<file path="config.mk">
export PLATFORM = ihp-sg13g2
export DESIGN_NAME = score_scan_driver
export DESIGN_NICKNAME = d
export VERILOG_FILES = /design/src/rtl/vga_pkg.sv /design/src/rtl/vga_timing_gen.sv /design/src/rtl/score_scan_driver.sv
export SDC_FILE = /design/constraint.sdc
export NUM_CORES = 1
export LEC_CHECK = 0
export ABC_CLOCK_PERIOD_IN_PS = 2600
export BUFFER_PORTS_ARGS = -buffer_cell sg13g2_buf_4
export CORE_UTILIZATION = 55
export CTS_BUF_LIST = sg13g2_buf_16
export CTS_CLUSTER_DIAMETER = 120
export DETAILED_ROUTE_END_ITERATION = 7
export PLACE_DENSITY = 0.82
export SKIP_CTS_REPAIR_TIMING = 1
export SYNTH_ARGS = -nofsm -noshare
export SYNTH_HDL_FRONTEND = slang
export SYNTH_SLANG_ARGS = --single-unit
</file>
<file path="constraint.sdc">
create_clock -name CLK -period 2.6 [get_ports CLK]
set_input_delay 0.26 -clock CLK [delete_from_list [all_inputs] [get_ports CLK]]
set_output_delay 0.26 -clock CLK [all_outputs]
set_load 0.03 [all_outputs]
</file>
<file path="src/rtl/vga_pkg.sv">
// Shared VGA definitions: default 640x480@60 timing, derived totals and the
// 16-entry 12-bit palette used to colour 4-bit sprite indices.
package vga_pkg;

  localparam int DEF_CLK_DIV  = 2;

  localparam int DEF_H_ACTIVE = 640;
  localparam int DEF_H_FP     = 16;
  localparam int DEF_H_SYNC   = 96;
  localparam int DEF_H_BP     = 48;

  localparam int DEF_V_ACTIVE = 480;
  localparam int DEF_V_FP     = 10;
  localparam int DEF_V_SYNC   = 2;
  localparam int DEF_V_BP     = 33;

  localparam int H_TOTAL = DEF_H_ACTIVE + DEF_H_FP + DEF_H_SYNC + DEF_H_BP;
  localparam int V_TOTAL = DEF_V_ACTIVE + DEF_V_FP + DEF_V_SYNC + DEF_V_BP;

  // {R4,G4,B4}, classic 16-colour set; index 0 is never drawn (background).
  localparam logic [11:0] PALETTE [0:15] = '{
    12'h000, 12'h00A, 12'h0A0, 12'h0AA,
    12'hA00, 12'hA0A, 12'hA50, 12'hAAA,
    12'h555, 12'h55F, 12'h5F5, 12'h5FF,
    12'hF55, 12'hF5F, 12'hFF5, 12'hFFF
  };

endpackage

</file>
<file path="src/rtl/vga_timing_gen.sv">
// Pixel-tick divider plus horizontal/vertical scan counters, with the raw
// (unregistered) sync and active-area decodes of the current position.
module vga_timing_gen #(
  parameter int CLK_DIV  = 2,
  parameter int H_ACTIVE = 640,
  parameter int H_FP     = 16,
  parameter int H_SYNC   = 96,
  parameter int H_BP     = 48,
  parameter int V_ACTIVE = 480,
  parameter int V_FP     = 10,
  parameter int V_SYNC   = 2,
  parameter int V_BP     = 33
) (
  input  logic       CLK,
  input  logic       RST_N,
  output logic       tick_o,
  output logic       h_wrap_o,
  output logic [9:0] h_o,
  output logic [9:0] v_o,
  output logic       hsync_raw_o,
  output logic       vsync_raw_o,
  output logic       active_o
);

  localparam int LINE_TICKS  = H_ACTIVE + H_FP + H_SYNC + H_BP;
  localparam int FRAME_LINES = V_ACTIVE + V_FP + V_SYNC + V_BP;
  localparam int DIV_W       = (CLK_DIV > 1) ? $clog2(CLK_DIV) : 1;

  localparam logic [DIV_W-1:0] DIV_LAST = DIV_W'(CLK_DIV - 1);
  localparam logic [9:0] H_LAST   = 10'(LINE_TICKS - 1);
  localparam logic [9:0] V_LAST   = 10'(FRAME_LINES - 1);
  localparam logic [9:0] H_ACT    = 10'(H_ACTIVE);
  localparam logic [9:0] V_ACT    = 10'(V_ACTIVE);
  localparam logic [9:0] HS_START = 10'(H_ACTIVE + H_FP);
  localparam logic [9:0] HS_END   = 10'(H_ACTIVE + H_FP + H_SYNC);
  localparam logic [9:0] VS_START = 10'(V_ACTIVE + V_FP);
  localparam logic [9:0] VS_END   = 10'(V_ACTIVE + V_FP + V_SYNC);

  logic [DIV_W-1:0] div_q, div_d;
  logic [9:0]       h_q, h_d;
  logic [9:0]       v_q, v_d;
  logic             tick;
  logic             h_wrap;

  assign tick   = (div_q == DIV_LAST);
  assign h_wrap = (h_q == H_LAST);

  // Next-state for divider and scan position; line and frame wrap share one tick.
  always_comb begin
    // NOTE: every variable gets a default first so no path leaves it unassigned (no latch).
    div_d = tick ? '0 : div_q + DIV_W'(1);
    h_d   = h_q;
    v_d   = v_q;
    if (tick) begin
      if (h_wrap) begin
        h_d = '0;
        v_d = (v_q == V_LAST) ? '0 : v_q + 10'd1;
      end else begin
        h_d = h_q + 10'd1;
      end
    end
  end

  // Counter state; reset is asynchronous so a mid-frame reset restarts at (0,0) at once.
  always_ff @(posedge CLK or negedge RST_N) begin
    if (!RST_N) begin
      div_q <= '0;
      h_q   <= '0;
      v_q   <= '0;
    end else begin
      // NOTE: non-blocking so all registers update from pre-edge values together.
      div_q <= div_d;
      h_q   <= h_d;
      v_q   <= v_d;
    end
  end

  assign tick_o      = tick;
  assign h_wrap_o    = h_wrap;
  assign h_o         = h_q;
  assign v_o         = v_q;
  assign hsync_raw_o = !((h_q >= HS_START) && (h_q < HS_END));
  assign vsync_raw_o = !((v_q >= VS_START) && (v_q < VS_END));
  assign active_o    = (h_q < H_ACT) && (v_q < V_ACT);

endmodule

</file>
<file path="src/rtl/score_scan_driver.sv">
// Scan-side driver for one 4-bit indexed sprite reader: issues the window
// request (is_in_pixel, hc, vc), samples the returned index and produces
// registered RGB and syncs, all one pixel tick behind the scan position.
module score_scan_driver
  import vga_pkg::*;
#(
  parameter int          CLK_DIV  = DEF_CLK_DIV,
  parameter int          H_ACTIVE = DEF_H_ACTIVE,
  parameter int          H_FP     = DEF_H_FP,
  parameter int          H_SYNC   = DEF_H_SYNC,
  parameter int          H_BP     = DEF_H_BP,
  parameter int          V_ACTIVE = DEF_V_ACTIVE,
  parameter int          V_FP     = DEF_V_FP,
  parameter int          V_SYNC   = DEF_V_SYNC,
  parameter int          V_BP     = DEF_V_BP,
  parameter int          SPR_X    = 0,
  parameter int          SPR_Y    = 0,
  parameter int          SPR_W    = 88,
  parameter int          SPR_H    = 20,
  parameter logic [11:0] BG_RGB   = 12'h000
) (
  input  logic        CLK,
  input  logic        RST_N,
  input  logic [3:0]  pixel,
  output logic [9:0]  hc,
  output logic [9:0]  vc,
  output logic        is_in_pixel,
  output logic        hsync,
  output logic        vsync,
  output logic        video_on,
  output logic [11:0] rgb,
  output logic        frame_start
);

  localparam logic [9:0] SPR_X10 = 10'(SPR_X);
  localparam logic [9:0] SPR_Y10 = 10'(SPR_Y);
  localparam logic [9:0] SPR_W10 = 10'(SPR_W);
  localparam logic [9:0] SPR_H10 = 10'(SPR_H);

  logic       tick;
  logic       h_wrap_unused;  // line-wrap strobe; frame start is decoded from h/v directly
  logic [9:0] h, v;
  logic       hsync_raw, vsync_raw, active;

  vga_timing_gen #(
    .CLK_DIV  (CLK_DIV),
    .H_ACTIVE (H_ACTIVE),
    .H_FP     (H_FP),
    .H_SYNC   (H_SYNC),
    .H_BP     (H_BP),
    .V_ACTIVE (V_ACTIVE),
    .V_FP     (V_FP),
    .V_SYNC   (V_SYNC),
    .V_BP     (V_BP)
  ) u_timing (
    .CLK         (CLK),
    .RST_N       (RST_N),
    .tick_o      (tick),
    .h_wrap_o    (h_wrap_unused),
    .h_o         (h),
    .v_o         (v),
    .hsync_raw_o (hsync_raw),
    .vsync_raw_o (vsync_raw),
    .active_o    (active)
  );

  // Window test via unsigned offset: a position left of/above the origin wraps
  // to a large offset and fails the width/height compare on its own.
  logic [9:0] x_off, y_off;
  logic       in_win;

  assign x_off  = h - SPR_X10;
  assign y_off  = v - SPR_Y10;
  assign in_win = (x_off < SPR_W10) && (y_off < SPR_H10) && active;

  assign is_in_pixel = in_win;
  assign hc          = in_win ? x_off : '0;
  assign vc          = in_win ? y_off : '0;

  logic        hsync_q, hsync_d;
  logic        vsync_q, vsync_d;
  logic        video_on_q, video_on_d;
  logic [11:0] rgb_q, rgb_d;
  logic        frame_start_q, frame_start_d;

  // Colour and sync values for the position currently being requested.
  always_comb begin
    hsync_d       = hsync_raw;
    vsync_d       = vsync_raw;
    video_on_d    = active;
    frame_start_d = tick && (h == '0) && (v == '0);
    rgb_d         = '0;
    if (active) begin
      if (in_win && (pixel != 4'd0)) rgb_d = PALETTE[pixel];
      else                           rgb_d = BG_RGB;
    end
  end

  // Output registers: capture on the tick that also advances h; frame_start lasts one CLK.
  always_ff @(posedge CLK or negedge RST_N) begin
    if (!RST_N) begin
      hsync_q       <= 1'b1;
      vsync_q       <= 1'b1;
      video_on_q    <= 1'b0;
      rgb_q         <= '0;
      frame_start_q <= 1'b0;
    end else begin
      frame_start_q <= frame_start_d;
      if (tick) begin
        hsync_q    <= hsync_d;
        vsync_q    <= vsync_d;
        video_on_q <= video_on_d;
        rgb_q      <= rgb_d;
      end
    end
  end

  assign hsync       = hsync_q;
  assign vsync       = vsync_q;
  assign video_on    = video_on_q;
  assign rgb         = rgb_q;
  assign frame_start = frame_start_q;

endmodule

</file>
# Word level (Yosys, flattened, before mapping)
# Memory sizes are Yosys's and may differ from the RTL's.
# Cells that the tools add are included.
[word_totals] wordCells=47 input_bits=6 romBits=192 ff_bits=37 mem_count=1 out_inout_bits=37
[op_classes] reduce_logical=14 eq_ne=2 n_addsub=3 bitwise=1 order_cmp=9 mux=9
[memory_table] memory="(name not given)" depth=16 width=12 rd=1 rd_clocked_by_memory_dff=0 write_ports=0 line="score_scan_driver.sv:94" rtl="if (in_win && (pixel != 4'd0)) rgb_d = PALETTE[pixel];"
[op_table] operator="$mux 12" n=4
[op_table] operator="$mux 10" n=4
[op_table] operator="$add 10x1->10 const B" n=2
[op_table] operator="$eq 10x10->1 const B" n=2
[op_table] operator="$logic_not 10->1" n=2
[op_table] operator="$lt 10x10->1 const B" n=2
[op_table] operator="$lt 10x9->1 const B" n=2
[op_table] operator="$ge 10x10->1 const B" n=1
[op_table] operator="$ge 10x9->1 const B" n=1
[op_table] operator="$lt 10x5->1 const B" n=1
[op_table] operator="$lt 10x7->1 const B" n=1
[op_table] operator="$logic_and 1x1->1" n=8
[op_table] operator="$ge 5x5->1 const B" n=1
[op_table] operator="$not 4->5" n=1
[op_table] operator="$reduce_bool 4->1" n=1
[op_table] operator="$logic_not 1->1" n=2
[op_table] operator="$reduce_and 2->1" n=1
[op_table] operator="$add 1x1->1 const B" n=1
[op_table] operator="$mux 1" n=1

# Depth between registers and ports, before layout
# Gate-level depths: netlist of the first run.
[depth] ltp_word=6 ltp_mapped=7 ltp_nobuf=5

# By module
# From an unflattened synthesis of the first run, not the netlist that was laid out.
[hier_totals] hier_cells=190 hier_area_um2=3108.0
[modules_own_cells] mod="vga_timing_gen" n_inst=1 seq_area_each_um2=1028.8 area_each_um2=2017.5 cells_per_inst=113
[modules_own_cells] mod="score_scan_driver" n_inst=1 seq_area_each_um2=440.9 area_each_um2=1090.5 cells_per_inst=77

# Worst setup path after synthesis of the first run
# No wires, ideal clock.
[synth_timing] kind="flip-flop to output port" start="register u_timing.v_q[6] (netlist: u_timing.v_o[6])" end="output hc[3]" stages_incl_launch_ff=7 path_slack_ps=1291 arrival_ps=1049 n_path_buf=2 required_time_ps=2340 path_cell_list="dfrbpq_1 or4_1 nor4_2 and3_1 buf_8 buf_8 and2_1"
[synth_between] elab_chain_len=4 word_cells_on_any_way=6 classes_between="2 x order compare; 1 x mux; 3 x reduce/logical"
[synth_rtl] item="start: declaration" line="vga_timing_gen.sv:41" rtl="logic [9:0] v_q, v_d;"
[synth_rtl] item="start signal: assignment" line="vga_timing_gen.sv:74" rtl="v_q <= v_d;"
[synth_rtl] item="$lt 10x5->1 / $lt 10x9->1 (equally long branches)" line="score_scan_driver.sv:74, vga_timing_gen.sv:84"
[synth_rtl] item="$logic_and 1x1->1, on equally long branches" line="score_scan_driver.sv:74, vga_timing_gen.sv:84"
[synth_rtl] item="$logic_and 1x1->1 (*)" line="score_scan_driver.sv:74" rtl="assign in_win = (x_off < SPR_W10) && (y_off < SPR_H10) && active;"
[synth_rtl] item="net is_in_pixel" line="score_scan_driver.sv:27" rtl="output logic is_in_pixel,"
[synth_rtl] item="$mux 10 (*)" line="score_scan_driver.sv:77" rtl="assign hc = in_win ? x_off : '0;"
[synth_rtl] item="end: declaration" line="score_scan_driver.sv:25" rtl="output logic [9:0] hc,"
# The timed path passes the listed nets; every way through them passes the cells marked *.

# Worst setup path after layout of the first run
[layout_timing] start="register u_timing.v_q[6] (netlist: u_timing.v_o[6])" end="output vc[3]"
[layout_between] elab_chain_len=4 word_cells_on_any_way=6 classes_between="2 x order compare; 1 x mux; 3 x reduce/logical"
[layout_rtl] item="$lt 10x5->1 / $lt 10x9->1 (equally long branches)" line="score_scan_driver.sv:74, vga_timing_gen.sv:84"
[layout_rtl] item="$logic_and 1x1->1, on equally long branches" line="score_scan_driver.sv:74, vga_timing_gen.sv:84"
[layout_rtl] item="$logic_and 1x1->1 (*)" line="score_scan_driver.sv:74"
[layout_rtl] item="$mux 10 (*)" line="score_scan_driver.sv:78" rtl="assign vc = in_win ? y_off : '0;"
[layout_rtl] item="end: declaration" line="score_scan_driver.sv:26" rtl="output logic [9:0] vc,"
# Every way passes the cells marked *; elsewhere a longest branch is shown, timed or not.

==> results of run 1 <==
stage by stage:
step	hold slack (ns)	instances	power (mW)	setup slack, ns
after floorplan	0.269	189	0.650	1.29
final	0.282	224	1.33	0.765
after detailed placement	0.292	213	0.671	0.956
after global placement	0.285	213	0.670	1.05
after global routing	0.279	224	1.37	0.648
after CTS	0.274	224	1.34	0.775
final timing paths:
path / start / end / slack [ns]
setup / recovery: u_timing.v_o[6]$_DFFE_PN0P_ / vc[3] / 0.76
hold / removal: pixel[0] / rgb[3]$_DFFE_PN0P_ / 0.28
setup reg to reg: u_timing.v_o[6]$_DFFE_PN0P_ / rgb[6]$_DFFE_PN0P_ / 1.08
hold reg to reg: u_timing.v_o[8]$_DFFE_PN0P_ / u_timing.v_o[8]$_DFFE_PN0P_ / 0.29
max in group asynchronous: RST_N / rgb[3]$_DFFE_PN0P_ / 1.76
min in group asynchronous: RST_N / u_timing.v_o[8]$_DFFE_PN0P_ / 0.29
cells by family after synthesis:
| kind of cell | share of synthesized area, % |
|---|---|
| and+or+nand+nor | 27.9 |
| xor gates and xnor gates | 6.79 |
| muxes | 0.606 |
| AOI/OAI and AO/OA | 6.18 |
| buffers and inverters | 9.15 |
| other | 0.242 |
| DFF | 49.1 |
state kept, by name, indices dropped and copies added, names as in the netlist:
signal           flops
frame_start          1
hsync                1
rgb                  5
u_timing.h_o        10
u_timing.tick_o      1
u_timing.v_o        10
video_on             1
vsync                1
layout by cell type, fill, tap and decap left out, drive strengths merged, types with 2 or more instances in the layout:
| cell | n |
|---|---|
| a21o | 3 |
| a21oi | 4 |
| and2 | 16 |
| and4 | 2 |
| buf | 56 |
| dfrbpq | 30 |
| inv | 11 |
| nand2 | 16 |
| nand2b | 3 |
| nand3 | 12 |
| nand4 | 4 |
| nor2 | 2 |
| nor2b | 3 |
| nor3 | 7 |
| nor4 | 9 |
| o21ai | 11 |
| or2 | 5 |
| or4 | 4 |
| tielo | 8 |
| xnor2 | 10 |
| xor2 | 4 |
synthesized netlist by cell type (2+ instances only):
cell and count:
nand4_1 4, xnor2_1 10, nand3_1 12, nand2b_1 3, nor4_1 7, nor2b_1 3, xor2_1 4, buf_8 3
nor2_1 2, dfrbpq_1 30, o21ai_1 11, inv_1 9, buf_1 18, nor3_1 6, nor4_2 2, nand2_1 15
or4_1 4, or2_1 5, and2_1 16, a21o_1 3, a21oi_1 4
worst register-to-register path, stage by stage, from the launching register on:
cell      delay (ns)
dfrbpq_1        0.20
or4_1           0.26
nor4_2          0.18
and3_1          0.22
buf_1           0.17
buf_1           0.17
nor2b_1         0.13
mux2_1          0.09
final cells by class:
type	count	area share, %
tie cells	8	1.52
clock inverters	2	0.284
multi-input cells	119	32.5
repair buffers	47	15.4
flip-flops and latches	30	38.4
inverters	9	1.28
clock buffers	9	10.7
power by group through the flow:
stage | clock network (mW) | logic, mW | registers, mW
CTS | 0.676 | 0.0453 | 0.622
global placement | 0 | 0.0442 | 0.625
floorplan | 0 | 0.0210 | 0.629
detailed placement | 0 | 0.0450 | 0.626
finish | 0.668 | 0.0453 | 0.622
global route | 0.696 | 0.0488 | 0.622
routing by layer:
| metal | track usage [%] | vias up |
|---|---|---|
| Metal1 | - | 706 |
| Metal5 | 0 | - |
| Metal2 | 19.1 | 618 |
| Metal4 | 0.445 | 0 |
| Metal3 | 10.1 | 40 |
==> run_results.csv, run 1 <==
group,metric,value,unit
floorplanning,fp-row-count,19,
global_route,overflow,0,
routing,post_drt_via_cell_ratio,6.09,
global_route,gr-usage-all-layers,7.08,%
floorplanning,die_area,11800,sq um
floorplanning,nWellTaps,0,
clocking,cts_buffer_depth,2,
setup_path,crit_required,2.34,ns
routing,route.metal3.wl,2480,microns
timing,fmaxAchievable,545,MHz
clocking,cts.reportedPaths.clkPinSlew,0.02,ns
timing,maxSlewViolCount,0,
synth,yosysSeqAreaShare,49.1,%
clocking,insertion_delay,0.16,ns
floorplanning,initial_core_util,56.8,%
routing,wl,5570,microns
clocking,tritoncts,"built",
setup_path,crit_buf_inv,3,
synth,ys_top_cells_by_area,"dfrbpq_1 49%, and2_1 4.8%, xnor2_1 4.8%, buf_1 4.4%, nand2_1 3.6%",
global_route,grt_pass1_vias,1349,
setup_path,crit_top_cell,"buf_1",
global_route,antenna_found_initial,0,
power_and_ir_drop,seq_power_share,46.6,%
global_route,grt_pass1_wl,9120,microns
setup_path,cpMaxStageDelayCell,"or4_1",
flow_run,cap_violations,0,
hold_path,hold_depth,3,
finish,seqCellArea,1470,sq um
timing,setup_tns,0,ns
synth,avgSynthCellArea,16.4,sq um
power_and_ir_drop,p_leak,123,nW
setup_path,start_kind,"register",
placement,place.gp.congestion,0.567,
clocking,cts_inserted_buffers,9,
finish,fillers,233,
outcome,status,"completed",
synth,ys_types,32,
floorplanning,die_w,109,microns
placement,dpl_cell_area,3410,sq um
finish,area_growth,27.8,%
timing,fin_crit,1.84,ns
routing,metal4_length,267,microns
timing,tightest_slew,0.348,ns
finish,drive_above_1_share,21.4,%
setup_path,critPathMaxStageDelay,0.26,ns
synth,syn-cell-area,2990,sq um
power_and_ir_drop,p_sw,0.196,mW
placement,numPortBuffers,34,
routing,drc,0,
timing,drv_fanout,0,
routing,drtAntennaViolNets,0,
setup_path,cp-end-kind,"output port",
finish,fin_area,3830,sq um
power_and_ir_drop,powerDensity,349,nW/um^2
routing,drt_iter0_markers,91,
setup_path,cp.arrival,1.58,ns
finish,post-route-util,72.5,%
power_and_ir_drop,power.internal,1.14,mW
clocking,cts_sinks,30,
setup_path,reg2regPathDepth,7,
power_and_ir_drop,clkPwrFrac,50.0,%
timing,period_share,70.6,%
synth,yosys.area.top_type,"dfrbpq_1",
routing,top_layer,"Metal4",
routing,num_vias,1364,
routing,wl_metal2,2820,microns
synth,ys_ff_latch,30,
floorplanning,die_y,109,microns
power_and_ir_drop,pwr-share-comb,3.4,%
timing,rsz0062_at_grt,"false",
synth,synth_top_cell_area_share,49.1,%
finish,multiInputGateArea,1240,sq um
clocking,cts-htree-levels,3,
setup_path,cp_num_cells,7,
power_and_ir_drop,ir_drop,2.09,mV
placement,dpl.hpwl,4460,microns
routing,dr.pass1.iters,4,
finish,final_nets,230,
clocking,cts_root_buf,"buf_16",
timing,fin_worst_skew,0.00128,ns
finish,diodes,0,
setup_path,crit_family,"simple AND/OR/NAND/NOR gates",
hold_path,min_path_type,"primary input to register",
global_route,grt_max_degree,9,
setup_path,crit_type,"register to output port",
floorplanning,io_pins,43,
synth,syn_inst,182,
timing,finalHoldViolations,0,
setup_path,path_cells,"or4_1 > nor4_2 > and3_1 > buf_1 > buf_1 > and2_1 > buf_4",
setup_path,critPathMaxFanout,8,
power_and_ir_drop,swShare,14.7,%
synth,synthFlopType,"dfrbpq_1",
timing,relSlewSlack,86.1,%
floorplanning,core,5270,sq um
routing,post_drt_wl_per_cell,24.9,microns
synth,ys_warn_count,1,
timing,setup-violations-final,0,
(Power assumes the default switching activity.)
==> inputs of run 2 (changes only) <==
ABC_CLOCK_PERIOD_IN_PS = 1900   (was 2600)
CORE_UTILIZATION = 54   (was 55)
PLACE_DENSITY = 0.81   (was 0.82)
clock period = 1.9 ns   (was 2.6 ns; I/O delays follow)
==> run 2 against run 1 <==
Clock power is 37% higher. Worst setup slack worse by 0.43 ns. Die area is 1.3% higher. Sequential share of layout area is 0.073 points lower. Critical path type unchanged.
==> run_results.csv, run 2 (synthesis gave the netlist of run 1 again) <==
group,metric,value,unit
timing,drv_fanout,0,
clocking,cts_sinks,30,
power_and_ir_drop,powerDensity,476,nW/um^2
global_route,gr-usage-metal2,18.9,%
routing,drt_iter0_markers,100,
global_route,overflow,0,
timing,fin_crit,1.57,ns
placement,dpl.hpwl,4350,microns
timing,setup-violations-final,0,
floorplanning,die_y,109,microns
clocking,tritoncts,"built",
setup_path,r2r_end,"rgb[7]$_DFFE_PN0P_",
finish,drive_above_1_share,21.3,%
clocking,cts_root_buf,"buf_16",
timing,period_share,82.6,%
setup_path,critPathLaunch,"u_timing.v_o[5]$_DFFE_PN0P_",
global_route,gr-usage-all-layers,6.77,%
routing,post_drt_via_cell_ratio,5.95,
floorplanning,io_pins,43,
timing,fmaxAchievable,638,MHz
outcome,status,"completed",
routing,wl,5530,microns
floorplanning,nWellTaps,0,
global_route,grt_pass1_vias,1318,
timing,tightest_slew,0.341,ns
power_and_ir_drop,ir_drop,3.24,mV
routing,post_drt_wl_per_cell,24.6,microns
timing,maxSlewViolCount,0,
setup_path,crit_type,"register to output port",
setup_path,regToRegStartpoint,"u_timing.v_o[5]$_DFFE_PN0P_",
finish,diodes,0,
finish,fin_area,3830,sq um
timing,rsz0062_at_grt,"false",
setup_path,crit_required,1.71,ns
placement,place.gp.congestion,0.565,
clocking,insertion_delay,0.16,ns
clocking,cts.reportedPaths.clkPinSlew,0.02,ns
setup_path,cp-endpoint,"hc[1]",
setup_path,cp.arrival,1.38,ns
global_route,grt_pass1_wl,8910,microns
finish,final_common_cell,"buf_4",
timing,relSlewSlack,86.4,%
setup_path,critPathMaxFanout,7,
floorplanning,core,5310,sq um
flow_run,cap_violations,0,
clocking,cts_inserted_buffers,9,
floorplanning,fp-row-count,19,
floorplanning,die_w,109,microns
global_route,antenna_found_initial,0,
routing,dr.pass1.iters,4,
power_and_ir_drop,p_leak,125,nW
setup_path,r2r_slack,0.49,ns
routing,drtAntennaViolNets,0,
global_route,use_metal4,0,%
placement,dpl_cell_area,3410,sq um
timing,setup_tns,0,ns
finish,final_cell_mix,"34 x buf_4, 30 x dfrbpq_1, 16 x and2_1",
setup_path,reg2regPathDepth,7,
routing,drc,0,
clocking,cts-htree-levels,3,
floorplanning,die_area,12000,sq um
placement,numPortBuffers,34,
timing,fin_worst_skew,0.00117,ns
global_route,grt-busiest-layer,"Metal2",
setup_path,start_kind,"register",
routing,num_vias,1339,
clocking,cts_buffer_depth,2,
floorplanning,initial_core_util,56.4,%
timing,finalHoldViolations,0,
global_route,use_metal3,9.48,%
setup_path,cp-end-kind,"output port",
finish,final_nets,231,
global_route,grt_max_degree,9,
finish,area_growth,28.1,%
hold_path,min_path_type,"primary input to register",
[run 2: changes by cell type in the layout (fill, tap and decap cells not counted), sizes merged]
cell,before,now
buf,56,57
[run 2: final cells by class]
type,count,area [sq um]
Inverter,9,49.0
Clock inverter,2,10.9
Timing Repair Buffer,48,595
Fill cell,226,1480
Sequential cell,30,1470
Clock buffer,9,408
Tie cell,8,58.1
Multi-Input combinational cell,119,1240
[run 2: stage by stage]
stage	hold slack [ns]	instances	util (%)	total power, mW	setup slack [ns]
6_report	0.209	225	72.2	1.83	0.331
4_1_cts	0.201	225	72.2	1.84	0.329
2_1_floorplan	0.269	189	-	0.890	0.661
3_5_place_dp	0.293	214	64.3	0.918	0.506
5_1_grt	0.204	225	72.2	1.87	0.232
3_3_place_gp	0.288	214	64.3	0.917	0.560
[run 2: how the worst min path moves through the flow]
stage | start | end | slack [ns] | depth (start not counted)
2_1_floorplan | u_timing.v_o[8]$_DFFE_PN0P_ | u_timing.v_o[8]$_DFFE_PN0P_ | 0.27 | 1
3_3_place_gp | video_on$_DFFE_PN0P_ | video_on$_DFFE_PN0P_ | 0.29 | 2
3_5_place_dp | video_on$_DFFE_PN0P_ | video_on$_DFFE_PN0P_ | 0.29 | 2
4_1_cts | pixel[0] | rgb[3]$_DFFE_PN0P_ | 0.20 | 3
5_1_grt | pixel[1] | rgb[7]$_DFFE_PN0P_ | 0.20 | 3
6_report | pixel[2] | rgb[9]$_DFFE_PN0P_ | 0.21 | 3
[run 2: where the power goes]
group	switching, mW	internal [mW]
clock network	0.225	0.689
logic	0.0404	0.0220
registers	0.00345	0.847
[run 2: per-layer routing]
| layer | vias to the layer above | share of wire, % | wire length (microns) |
|---|---|---|---|
| Metal1 | 712 | - | - |
| Metal4 | 0 | 2.4 | 133 |
| Metal3 | 33 | 44 | 2420 |
| Metal2 | 594 | 54 | 2980 |
| Metal5 | - | 0 | 0 |
[run 2: worst max-delay path, stage by stage (launching register included)]
cell and delay [ns]:
dfrbpq_1 0.21, or4_1 0.24, nor4_2 0.16, and3_1 0.21
buf_1 0.16, and2_1 0.13, buf_4 0.11
==> inputs of run 3 (changes only) <==
ABC_CLOCK_PERIOD_IN_PS = 1500   (was 1900)
clock period = 1.5 ns   (was 1.9 ns; I/O delays follow)
==> run 3 against run 2 <==
Sequential power is 27% higher. Worst setup slack worse by 0.25 ns. Clock-buffer cell count stayed put. Critical path depth is 1 higher. Clock power is 27% higher. Register-to-register slack worse by 0.23 ns. Via count is 4.6% higher. Largest cell class unchanged. Largest power group unchanged. Highest routed layer unchanged.
==> run_results.csv, run 3 (synthesis gave the netlist of run 1 again) <==
group,metric,value,unit
floorplanning,fp-row-count,19,
global_route,gr-usage-metal2,19.7,%
timing,period_share,94.7,%
routing,drt_iter0_markers,97,
timing,fin_crit,1.42,ns
timing,setup-violations-final,0,
floorplanning,core,5310,sq um
global_route,use_metal4,0,%
finish,fin_area,3880,sq um
finish,diodes,0,
floorplanning,io_pins,43,
hold_path,min_path_type,"primary input to register",
setup_path,path_cells,"or4_1 > nor4_2 > and3_2 > buf_2 > buf_1 > and2_1 > buf_4",
routing,num_vias,1401,
global_route,grt_pass1_vias,1357,
finish,final_common_cell,"buf_4",
global_route,antenna_found_initial,0,
clocking,tritoncts,"built",
setup_path,crit_required,1.35,ns
placement,dpl_cell_area,3410,sq um
flow_run,cap_violations,0,
setup_path,cpMaxStageDelayCell,"or4_1",
finish,seqCellArea,1470,sq um
floorplanning,initial_core_util,56.4,%
power_and_ir_drop,powerDensity,599,nW/um^2
clocking,cts_sinks,30,
setup_path,start_kind,"register",
clocking,cts.reportedPaths.clkPinSlew,0.02,ns
power_and_ir_drop,power,2.32,mW
timing,fin_worst_skew,0.00292,ns
clocking,cts-htree-levels,3,
setup_path,cp-end-kind,"output port",
setup_path,regToRegStartpoint,"u_timing.v_o[2]$_DFFE_PN0P_",
power_and_ir_drop,p_leak,124,nW
placement,numPortBuffers,34,
setup_path,critPathLaunch,"u_timing.v_o[7]$_DFFE_PN0P_",
routing,wl_metal2,3290,microns
setup_path,critPathMaxStageDelay,0.23,ns
placement,place.gp.congestion,0.575,
power_and_ir_drop,ir_drop,5.06,mV
routing,post_drt_via_cell_ratio,6.09,
timing,tightest_slew,0.327,ns
floorplanning,die_w,109,microns
floorplanning,nWellTaps,0,
timing,maxSlewViolCount,0,
routing,wl,5870,microns
finish,area_growth,29.5,%
global_route,grt_pass1_wl,9330,microns
setup_path,crit_buf_inv,3,
global_route,gr-usage-all-layers,7.06,%
timing,fmaxAchievable,704,MHz
routing,dr.pass1.iters,4,
clocking,cts_inserted_buffers,9,
clocking,insertion_delay,0.16,ns
finish,final_cell_mix,"34 x buf_4, 28 x dfrbpq_1, 17 x buf_1",
timing,fin_hold_ws,0.180,ns
floorplanning,die_y,109,microns
finish,multiInputGateArea,1240,sq um
global_route,use_metal3,9.92,%
setup_path,critPathMaxFanout,4,
timing,setup_tns,0,ns
timing,relSlewSlack,87.0,%
timing,rsz0062_at_grt,"false",
placement,dpl.hpwl,4250,microns
global_route,grt-busiest-layer,"Metal2",
global_route,grt_max_degree,9,
timing,finalHoldViolations,0,
timing,drv_fanout,0,
finish,final_nets,236,
setup_path,crit_type,"register to output port",
routing,drc,0,
global_route,overflow,0,
clocking,cts_buffer_depth,2,
setup_path,crit_family,"simple AND/OR/NAND/NOR gates",
setup_path,cp.arrival,1.27,ns
floorplanning,die_area,12000,sq um
finish,drive_above_1_share,23.0,%
routing,metal4_length,87,microns
routing,post_drt_wl_per_cell,25.5,microns
finish,fillers,225,
setup_path,r2r_slack,0.26,ns
routing,route.metal3.wl,2490,microns
hold_path,hp-start,"pixel[0]",
outcome,status,"completed",
routing,drtAntennaViolNets,0,
clocking,cts_root_buf,"buf_16",
==> run 3: cell count changes in the layout (fill, tap and decap cells not counted), sizes merged <==
cell,delta
buf,+5
==> run 3: area by class of cell <==
type                       count  area share (%)
clock buffer                   9            10.5
clock inverter                 2           0.281
inverter                       9            1.26
multi-input combinational    119            32.1
sequential                    30            38.0
tie                            8            1.50
timing repair buffer          53            16.4
==> run 3: worst reg2reg max path: stages (launching register included) <==
cell and delay (ns):
dfrbpq_1 0.22, buf_1 0.15, and4_1 0.20, nand2_1 0.09, nor3_2 0.16, nand4_1 0.17, xnor2_1 0.12
==> run 3: path summary, 6_finish.rpt <==
kind / to / depth (start not counted)
setup reg to reg: u_timing.v_o[8]$_DFFE_PN0P_ / 6
setup / recovery: vc[1] / 7
max in group asynchronous: u_timing.h_o[1]$_DFFE_PN0P_ / 2
hold / removal: rgb[3]$_DFFE_PN0P_ / 3
min in group asynchronous: u_timing.v_o[4]$_DFFE_PN0P_ / 1
hold reg to reg: u_timing.v_o[7]$_DFFE_PN0P_ / 1
==> run 3: power by group <==
part,switching [mW],internal [mW]
Sequential,0.00426,1.07
Clock,0.292,0.873
Combinational,0.0517,0.0280
Total,0.348,1.97
==> run 3: through the flow <==
stage | worst slack [ns] | utilization, % | instances
6_report | 0.0801 | 73.0 | 230
5_1_grt | 0.00439 | 73.0 | 230
4_1_cts | -0.0914 | 72.1 | 224
3_5_place_dp | 0.138 | 64.2 | 213
3_3_place_gp | 0.181 | 64.2 | 213
2_1_floorplan | 0.301 | - | 189
==> run 3: per-layer routing <==
layer | vias to the layer above | share of wire [%]
Metal5 | - | 0
Metal3 | 31 | 42
Metal1 | 716 | -
Metal2 | 654 | 56
Metal4 | 0 | 1.5
